### src/rtl/iir_1st_mc.sv
`timescale 1ns/1ps
`default_nettype none
// +--------------------------------------------------------------------------+
// | iir_1st_mc : time-multiplexed first-order IIR, NCH channels, shared MAC   |
// | Revision   : 1.0                                                          |
// +--------------------------------------------------------------------------+
module iir_1st_mc #(
  parameter int DW  = 16,
  parameter int CW  = 16,
  parameter int CF  = 14,
  parameter int NCH = 4,
  parameter int CHW = 2
) (
  input  logic                 clk,
  input  logic                 reset_n,
  input  logic                 clr,
  input  logic                 coef_we,
  input  logic [CHW-1:0]       coef_ch,
  input  logic                 coef_sel,
  input  logic signed [CW-1:0] coef_data,
  input  logic                 in_valid,
  output logic                 in_ready,
  input  logic [CHW-1:0]       in_ch,
  input  logic signed [DW-1:0] in_data,
  output logic                 out_valid,
  input  logic                 out_ready,
  output logic [CHW-1:0]       out_ch,
  output logic signed [DW-1:0] out_data,
  output logic                 out_sat
);

  localparam int AW    = DW + CW + 1;
  localparam int PW    = DW + CW;
  localparam int NSLOT = 1 << CHW;

  localparam logic signed [CW-1:0] B_UNITY  = CW'(1 << CF);
  localparam logic signed [AW-1:0] RND_HALF = {{(AW-CF){1'b0}}, 1'b1, {(CF-1){1'b0}}};
  localparam logic signed [AW-1:0] SAT_MAX  = {{(AW-DW+1){1'b0}}, {(DW-1){1'b1}}};
  localparam logic signed [AW-1:0] SAT_MIN  = {{(AW-DW+1){1'b1}}, {(DW-1){1'b0}}};

  // Channel indices at or above NCH are silently ignored everywhere.
  logic [NSLOT-1:0] ch_ok;
  for (genvar i = 0; i < NSLOT; i++) begin : g_ch_ok
    assign ch_ok[i] = (i < NCH);
  end

  logic                 s1_valid_q, s1_valid_d;
  logic [CHW-1:0]       s1_ch_q, s1_ch_d;
  logic signed [DW-1:0] s1_data_q, s1_data_d;

  logic signed [DW-1:0] y_q [NSLOT];
  logic signed [DW-1:0] y_d [NSLOT];
  logic signed [CW-1:0] b_q [NSLOT];
  logic signed [CW-1:0] b_d [NSLOT];
  logic signed [CW-1:0] a_q [NSLOT];
  logic signed [CW-1:0] a_d [NSLOT];

  logic                 out_valid_q, out_valid_d;
  logic [CHW-1:0]       out_ch_q, out_ch_d;
  logic signed [DW-1:0] out_data_q, out_data_d;
  logic                 out_sat_q, out_sat_d;

  logic                 stall;
  logic                 advance;
  logic                 accept;

  logic signed [CW-1:0] coef_b;
  logic signed [CW-1:0] coef_a;
  logic signed [DW-1:0] y_prev;
  logic signed [PW-1:0] prod_b;
  logic signed [PW-1:0] prod_a;
  logic signed [AW-1:0] acc;
  logic signed [AW-1:0] rnd;
  logic signed [AW-1:0] shr;
  logic signed [DW-1:0] y_new;
  logic                 y_sat;

  assign stall    = out_valid_q & ~out_ready;
  assign advance  = ~stall;
  assign accept   = in_valid & advance;
  assign in_ready = advance;

  always_comb begin
    coef_b = b_q[s1_ch_q];
    coef_a = a_q[s1_ch_q];
    y_prev = y_q[s1_ch_q];
    prod_b = PW'(s1_data_q) * PW'(coef_b);
    prod_a = PW'(y_prev) * PW'(coef_a);
    acc    = AW'(prod_b) + AW'(prod_a);
    rnd    = acc + RND_HALF;
    shr    = rnd >>> CF;
    y_sat  = 1'b0;
    y_new  = shr[DW-1:0];
    if (shr > SAT_MAX) begin
      y_new = SAT_MAX[DW-1:0];
      y_sat = 1'b1;
    end else if (shr < SAT_MIN) begin
      y_new = SAT_MIN[DW-1:0];
      y_sat = 1'b1;
    end
  end

  always_comb begin
    s1_valid_d  = s1_valid_q;
    s1_ch_d     = s1_ch_q;
    s1_data_d   = s1_data_q;
    out_valid_d = out_valid_q;
    out_ch_d    = out_ch_q;
    out_data_d  = out_data_q;
    out_sat_d   = out_sat_q;
    y_d         = y_q;
    b_d         = b_q;
    a_d         = a_q;

    if (clr) begin
      s1_valid_d  = 1'b0;
      out_valid_d = 1'b0;
      for (int i = 0; i < NSLOT; i++) y_d[i] = '0;
    end else if (advance) begin
      s1_valid_d  = accept & ch_ok[in_ch];
      if (accept) begin
        s1_ch_d   = in_ch;
        s1_data_d = in_data;
      end
      out_valid_d = s1_valid_q;
      if (s1_valid_q) begin
        out_ch_d         = s1_ch_q;
        out_data_d       = y_new;
        out_sat_d        = y_sat;
        y_d[s1_ch_q]     = y_new;
      end
    end

    // Coefficient writes bypass stall and clear; the datapath above sees the old value.
    if (coef_we && ch_ok[coef_ch]) begin
      if (coef_sel) a_d[coef_ch] = coef_data;
      else          b_d[coef_ch] = coef_data;
    end
  end

  always_ff @(posedge clk or negedge reset_n) begin
    if (!reset_n) begin
      s1_valid_q  <= 1'b0;
      s1_ch_q     <= '0;
      s1_data_q   <= '0;
      out_valid_q <= 1'b0;
      out_ch_q    <= '0;
      out_data_q  <= '0;
      out_sat_q   <= 1'b0;
      for (int i = 0; i < NSLOT; i++) begin
        y_q[i] <= '0;
        b_q[i] <= B_UNITY;
        a_q[i] <= '0;
      end
    end else begin
      s1_valid_q  <= s1_valid_d;
      s1_ch_q     <= s1_ch_d;
      s1_data_q   <= s1_data_d;
      out_valid_q <= out_valid_d;
      out_ch_q    <= out_ch_d;
      out_data_q  <= out_data_d;
      out_sat_q   <= out_sat_d;
      y_q         <= y_d;
      b_q         <= b_d;
      a_q         <= a_d;
    end
  end

  assign out_valid = out_valid_q;
  assign out_ch    = out_ch_q;
  assign out_data  = out_data_q;
  assign out_sat   = out_sat_q;

endmodule
`default_nettype wire
### config.mk
export PLATFORM = ihp-sg13g2
export DESIGN_NAME = iir_1st_mc
export DESIGN_NICKNAME = d
export VERILOG_FILES = /design/src/rtl/iir_1st_mc.sv
export SDC_FILE = /design/constraint.sdc
export NUM_CORES = 2
export LEC_CHECK = 0
export BUFFER_PORTS_ARGS = -buffer_cell sg13g2_buf_4
export CORE_ASPECT_RATIO = 1.2
export CORE_MARGIN = 20
export CORE_UTILIZATION = 35
export CTS_BUF_LIST = sg13g2_buf_4
export DETAILED_ROUTE_END_ITERATION = 12
export PLACE_DENSITY_LB_ADDON = 0.08
export REMOVE_ABC_BUFFERS = 1
export SLEW_MARGIN = 20
export SYNTH_ARGS = -nofsm -noshare
export SYNTH_HDL_FRONTEND = slang
export SYNTH_SLANG_ARGS = --single-unit
### constraint.sdc
create_clock -name clk -period 5.54 [get_ports clk]
set_clock_uncertainty 0.1 [all_clocks]
set_input_delay 0.554 -clock clk [delete_from_list [all_inputs] [get_ports clk]]
set_output_delay 0.554 -clock clk [all_outputs]
set_load 0.01 [all_outputs]
# Word-level counts from Yosys, hierarchy flattened
# Index checks and enable logic that the tools add are counted.
[totals]
output_inout_bits = 21
inputBits = 43
reg_bits = 231
[classes]
add_sub_neg = 2
mul = 2
order_cmp = 8
reduce_logical = 9
muxes = 31
n_bitwise = 9
eq_ne = 1
[ops]
columns = ["cell", "n"]
rows = [
  ["64-bit bitwise mux", 3],
  ["64-bit two-way mux", 3],
  ["16-bit two-way mux", 10],
  ["16-bit binary-select mux with 2-bit select", 3],
  ["16-bit demux with 2-bit select", 2],
  ["16-bit by 16-bit multiplier with 32-bit output", 2],
  ["32-bit by 32-bit adder with 33-bit output", 1],
  ["33-bit by 15-bit adder with 33-bit output (second input constant)", 1],
  ["19-bit by 16-bit greater-than comparator with 1-bit output (second input constant)", 1],
  ["19-bit by 16-bit less-than comparator with 1-bit output (second input constant)", 1],
  ["1-bit two-way mux", 8],
  ["3-bit greater-or-equal comparator (second input constant)", 2],
  ["2-bit by 3-bit less-than comparator with 1-bit output (second input constant)", 2],
  ["3-bit by 1-bit less-than comparator with 1-bit output (second input constant)", 2],
  ["2-bit inverter with 3-bit output", 2],
  ["2-bit AND reduction", 3],
  ["3-bit AND reduction", 2],
  ["1-bit binary-select mux with 2-bit select", 2],
  ["1-bit inverter", 4],
  ["1-bit bitwise AND", 3],
  ["1-bit logical AND", 3],
  ["2-bit != test (second input constant)", 1],
  ["2-bit nonzero test", 1],
]

# Longest topological paths before layout
[logic_depth]
ltp_word = 14
depth_mapped = 51
ltp_nobuf = 32

# Least setup slack after synthesis
# Ideal clock, no wire load.
[synth_timing]
kind = "register to register"
from = "register s1_ch_q[1]"
to = "register y_q[38] (netlist name)"
setup_ns = 0.130
period_less_slack_ns = 5.285
path_buffers = 13
stages_incl_launch_ff = 46
required_ns = 5.310
path_slack_ns = 0.255
arrival_ns = 5.054
cell_sequence = "dfrbpq_1 buf_16 buf_16 buf_16 mux4_1 buf_2 buf_8 buf_8 nand2_1 xnor2_1 xnor2_1 xnor2_1 xnor2_1 xnor2_1 mux2_1 and4_1 buf_2 o21ai_1 (+10 left out) nor3_2 o21ai_1 nand3b_1 a221oi_1 buf_2 a21oi_2 nor3_2 o21ai_1 a21oi_2 o21ai_1 a21oi_1 xnor2_1 and2_1 a21oi_2 buf_8 buf_16 buf_16 o21ai_1"
[synth_between]
elab_chain_cells = 14
elab_cells_between_ends = 27
[synth_lines]
columns = ["item", "line_no", "rtl"]
rows = [
  ["from (decl)", "48", "logic [CHW-1:0] s1_ch_q, s1_ch_d;"],
  ["from (signal assigned)", "157", "s1_ch_q <= s1_ch_d;"],
  ["2-bit inverter with 3-bit output (not written as such) *", "-", ""],
  ["16-bit binary-select mux with 2-bit select (on tied branches)", "84, 85, 86", ""],
  ["16-bit two-way mux (on tied branches) (2 in series)", "84, 85, 86", ""],
  ["16-bit by 16-bit multiplier with 32-bit output (on tied branches)", "87, 88", ""],
  ["32-bit by 32-bit adder with 33-bit output", "89", "acc = AW'(prod_b) + AW'(prod_a);"],
  ["33-bit by 15-bit adder with 33-bit output", "90", "rnd = acc + RND_HALF;"],
  ["19-bit by 16-bit less-than comparator with 1-bit output", "97", "end else if (shr < SAT_MIN) begin"],
  ["16-bit two-way mux", "97", ""],
  ["16-bit two-way mux", "94", "if (shr > SAT_MAX) begin"],
  ["64-bit bitwise mux *", "130", "y_d[s1_ch_q] = y_new;"],
  ["64-bit two-way mux *", "126", "if (s1_valid_q) begin"],
  ["64-bit two-way mux *", "119", "end else if (advance) begin"],
  ["64-bit two-way mux *", "115", "if (clr) begin"],
  ["to (signal assigned)", "163", "y_q <= y_d;"],
  ["to (decl)", "51", "logic signed [DW-1:0] y_q [NSLOT];"],
]
# Mark *: on every way between the ends. The rest lies on a longest branch, timed or not. The select of a mux whose other input is x is not followed.
# A chain may end at the register's enable or synchronous reset.

# Final worst setup path
[layout_timing]
from = "register s1_ch_q[1]"
to = "register y_q[42] (netlist name)"
# Same word-level chain as after synthesis.

==> results.json <==
{
  "status": "finished with violations",
  "violations": "negative setup slack",
  "hold_slack_ps": 187,
  "final_util": 0.450,
  "clock_sinks": 231,
  "r2r-start": "s1_ch_q[1]",
  "routedWlPerCell_um": 25.9,
  "fmax_mhz": 165,
  "cts_made_buffers": 48,
  "critPathRequiredTime_ps": 5700,
  "cpLargestDelayFamily": "compound AO/OA/AOI/OAI gates",
  "setup-violations-final": 81,
  "maxCapViolCount": 0,
  "cts_root_buf": "buf_4",
  "path_common_cell": "o21ai_1",
  "critPathLaunchType": "flop",
  "fp.coreArea_um2": 229000,
  "ys_top_cells_by_area": "xnor2_1, dfrbpq_1, nand2_1, o21ai_1, xor2_1",
  "final_cells": 9205,
  "cp.depth": 46,
  "worstPathMaxFanout": 8,
  "rows": 138,
  "dieWidth_um": 480,
  "syn_avg_cell_area_um2": 12.1,
  "seq_area_frac_synth": 0.139,
  "clock_latency_ps": 420,
  "grt_setup_unrepaired": "true",
  "nFillCells": 14900,
  "tightest_slew_ps": 427,
  "synth_flop_cell": "dfrbpq_1",
  "worstSetupEndpointType": "flop",
  "ant_nets": 0,
  "slowest_delay_ps": 260,
  "crit_type": "flop to flop",
  "num_io_pins": 64,
  "cp.arrival_ps": 6230,
  "fin_crit_sh": 1.10,
  "grt_pass1_vias": 51900,
  "synth_top_area_cell": "xnor2_1",
  "num_antenna_cells": 0,
  "drt-initial-drc-count": 2693,
  "drive_gt1_frac": 0.0967,
  "synth_top_area_frac": 0.144,
  "start_util": 0.355,
  "fin_tns_setup_ps": -39370,
  "drt-total-wl_um": 239000,
  "critical_path_buf_inv_count": 14,
  "max_slew_margin": 0.830,
  "port_buffers": 63,
  "hpwlAfterDp_um": 206000,
  "remaining_drc_errors": 0,
  "drv_fanout": 0,
  "synth_warnings": 1,
  "report.final.slew_viol_count": 0,
  "drt_pass1_iterations": 5,
  "via_per_inst": 5.79,
  "synth_seq_cells": 231,
  "multi_input_area_um2": 60600,
  "hold_viol": 0,
  "tap_cells": 0,
  "hold_path_class": "input port to flop",
  "regArea_um2": 11300,
  "crit_end": "y_q[42]",
  "rr_worst_depth": 46,
  "final_net_count": 9226,
  "globalplace.congestion": 0.506,
  "antenna_found_initial": 0,
  "htree_levels": 3,
  "die_h_um": 568,
  "vias": 53300,
  "r2r_slack_ps": -530,
  "period_needed_ps": 6070,
  "netlist_area_um2": 81200,
  "ys_types": 41,
  "dieArea_um2": 272000,
  "crit_slowest_cell": "nand3b_1",
  "area_delta_synth_final_pct": 26.8,
  "rr_endpoint": "y_q[42]",
  "final.setup.worst_slack_ps": -529,
  "overflow": 0,
  "cts_hold_buffers": 0,
  "cts_buffer_depth": 3,
  "grt_max_degree": 9,
  "cts_tree": "done",
  "startpoint": "s1_ch_q[1]",
  "track_usage": 0.111,
  "place_inst": 8962,
  "clkTransAtPathRegs_ps": 50,
  "synth_cells": 6714,
  "grt_pass1_wl_um": 357000
}
[layout make-up]
type                            count  share of cell area
Clock buffer                       49             0.00690
Clock inverter                     23             0.00129
Inverter                          131             0.00701
Multi-Input combinational cell   5483               0.588
Sequential cell                   231               0.110
Timing Repair Buffer             3288               0.287
[worst register-to-register path: cells and delay by family (launching register included)]
kind	cells	stage delay, ps
mux	1	210
flops	1	210
buf+inv	14	1360
xor+xnor	5	720
simple gates	9	1240
compound gates	17	2060
[kinds of logic after synthesis]
kind of cell / after synthesis / synth area share
AO/OA/AOI/OAI: 1706 / 0.215
XOR/XNOR: 1110 / 0.198
buffers and inverters: 1000 / 0.120
flip-flops: 231 / 0.139
multiplexers: 261 / 0.0708
AND/OR/NAND/NOR: 2406 / 0.257
[synth_stat cells, types with 2 or more instances]
master,count
and3_1,59
buf_4,83
nand2_2,10
nand4_1,111
nor3_2,4
dfrbpq_1,231
mux2_1,210
inv_2,2
nand3_1,189
buf_16,12
buf_2,178
and4_1,49
o21ai_1,642
a22oi_1,307
a21o_1,242
nor2b_2,4
buf_1,515
or4_1,8
or2_1,97
xor2_1,304
nor2b_1,81
or3_1,65
nand2_1,850
nand3b_1,28
inv_1,128
nor4_1,40
nor2_1,400
a21oi_1,417
nor3_1,112
nor4_2,8
and2_1,151
a21oi_2,21
mux4_1,51
nand2b_1,136
buf_8,81
xnor2_1,806
a221oi_1,76
nor2_2,3
[sequential cells by signal (all words and copies together) (netlist names)]
name        count
s1_valid_q      1
out_ch          2
s1_data_q      16
a_q            64
out_data       16
b_q            64
s1_ch_q         2
out_sat         1
y_q            64
out_valid       1
[layer usage]
| metal | vias to the layer above | track usage | wire [µm] |
|---|---|---|---|
| Metal5 | - | 0.000807 | 582 |
| Metal4 | 23 | 0.00491 | 9980 |
| Metal3 | 1224 | 0.181 | 106000 |
| Metal2 | 24100 | 0.264 | 122000 |
| Metal1 | 28000 | - | - |
[layout by cell type, fill, tap and decap left out, drive strengths merged]
cell type  netlist  layout
mux4            51      51
a221oi          76      76
or3             66      66
buf            869    3337
and2           151     151
nand3b          28      28
nor2           403     403
nor3           116     116
nor2b           85      85
nand4          111     111
nand3          189     189
and4            49      49
o21ai          642     642
nor4            48      48
nand2          860     860
dfrbpq         231     231
xnor2          806     806
a21oi          438     438
mux2           210     210
and3            59      59
xor2           304     304
nand2b         136     136
a21o           243     243
a22oi          307     307
inv            131     154
or2             97      97
or4              8       8
[through the flow]
stage,area [µm²],setup WS [ps]
floorplan,72200,-3470
global placement,99800,-865
detailed placement,99800,-879
CTS,102000,-564
global route,103000,-1010
finish,103000,-529
[timing repair]
action                                  CTS  global route
pin swaps                               121           121
resized for setup                        98            62
endpoints found under the setup margin   81            81
setup buffers                           100            75
[worst min path at each step]
stage | from | end | slack, ps | cells past startpoint
finish | clr | s1_valid_q | 190 | 2
global route | clr | y_q[31] | 140 | 2
CTS | clr | y_q[31] | 160 | 2
detailed placement | out_data[15] | out_data[15] | 190 | 2
global placement | out_ch[0] | out_ch[0] | 190 | 2
floorplan | a_q[62] | a_q[62] | 160 | 2
Power is left out: the tool's default activity adds up to more than one toggle a clock period on the data nets, which glitch-free logic cannot reach.
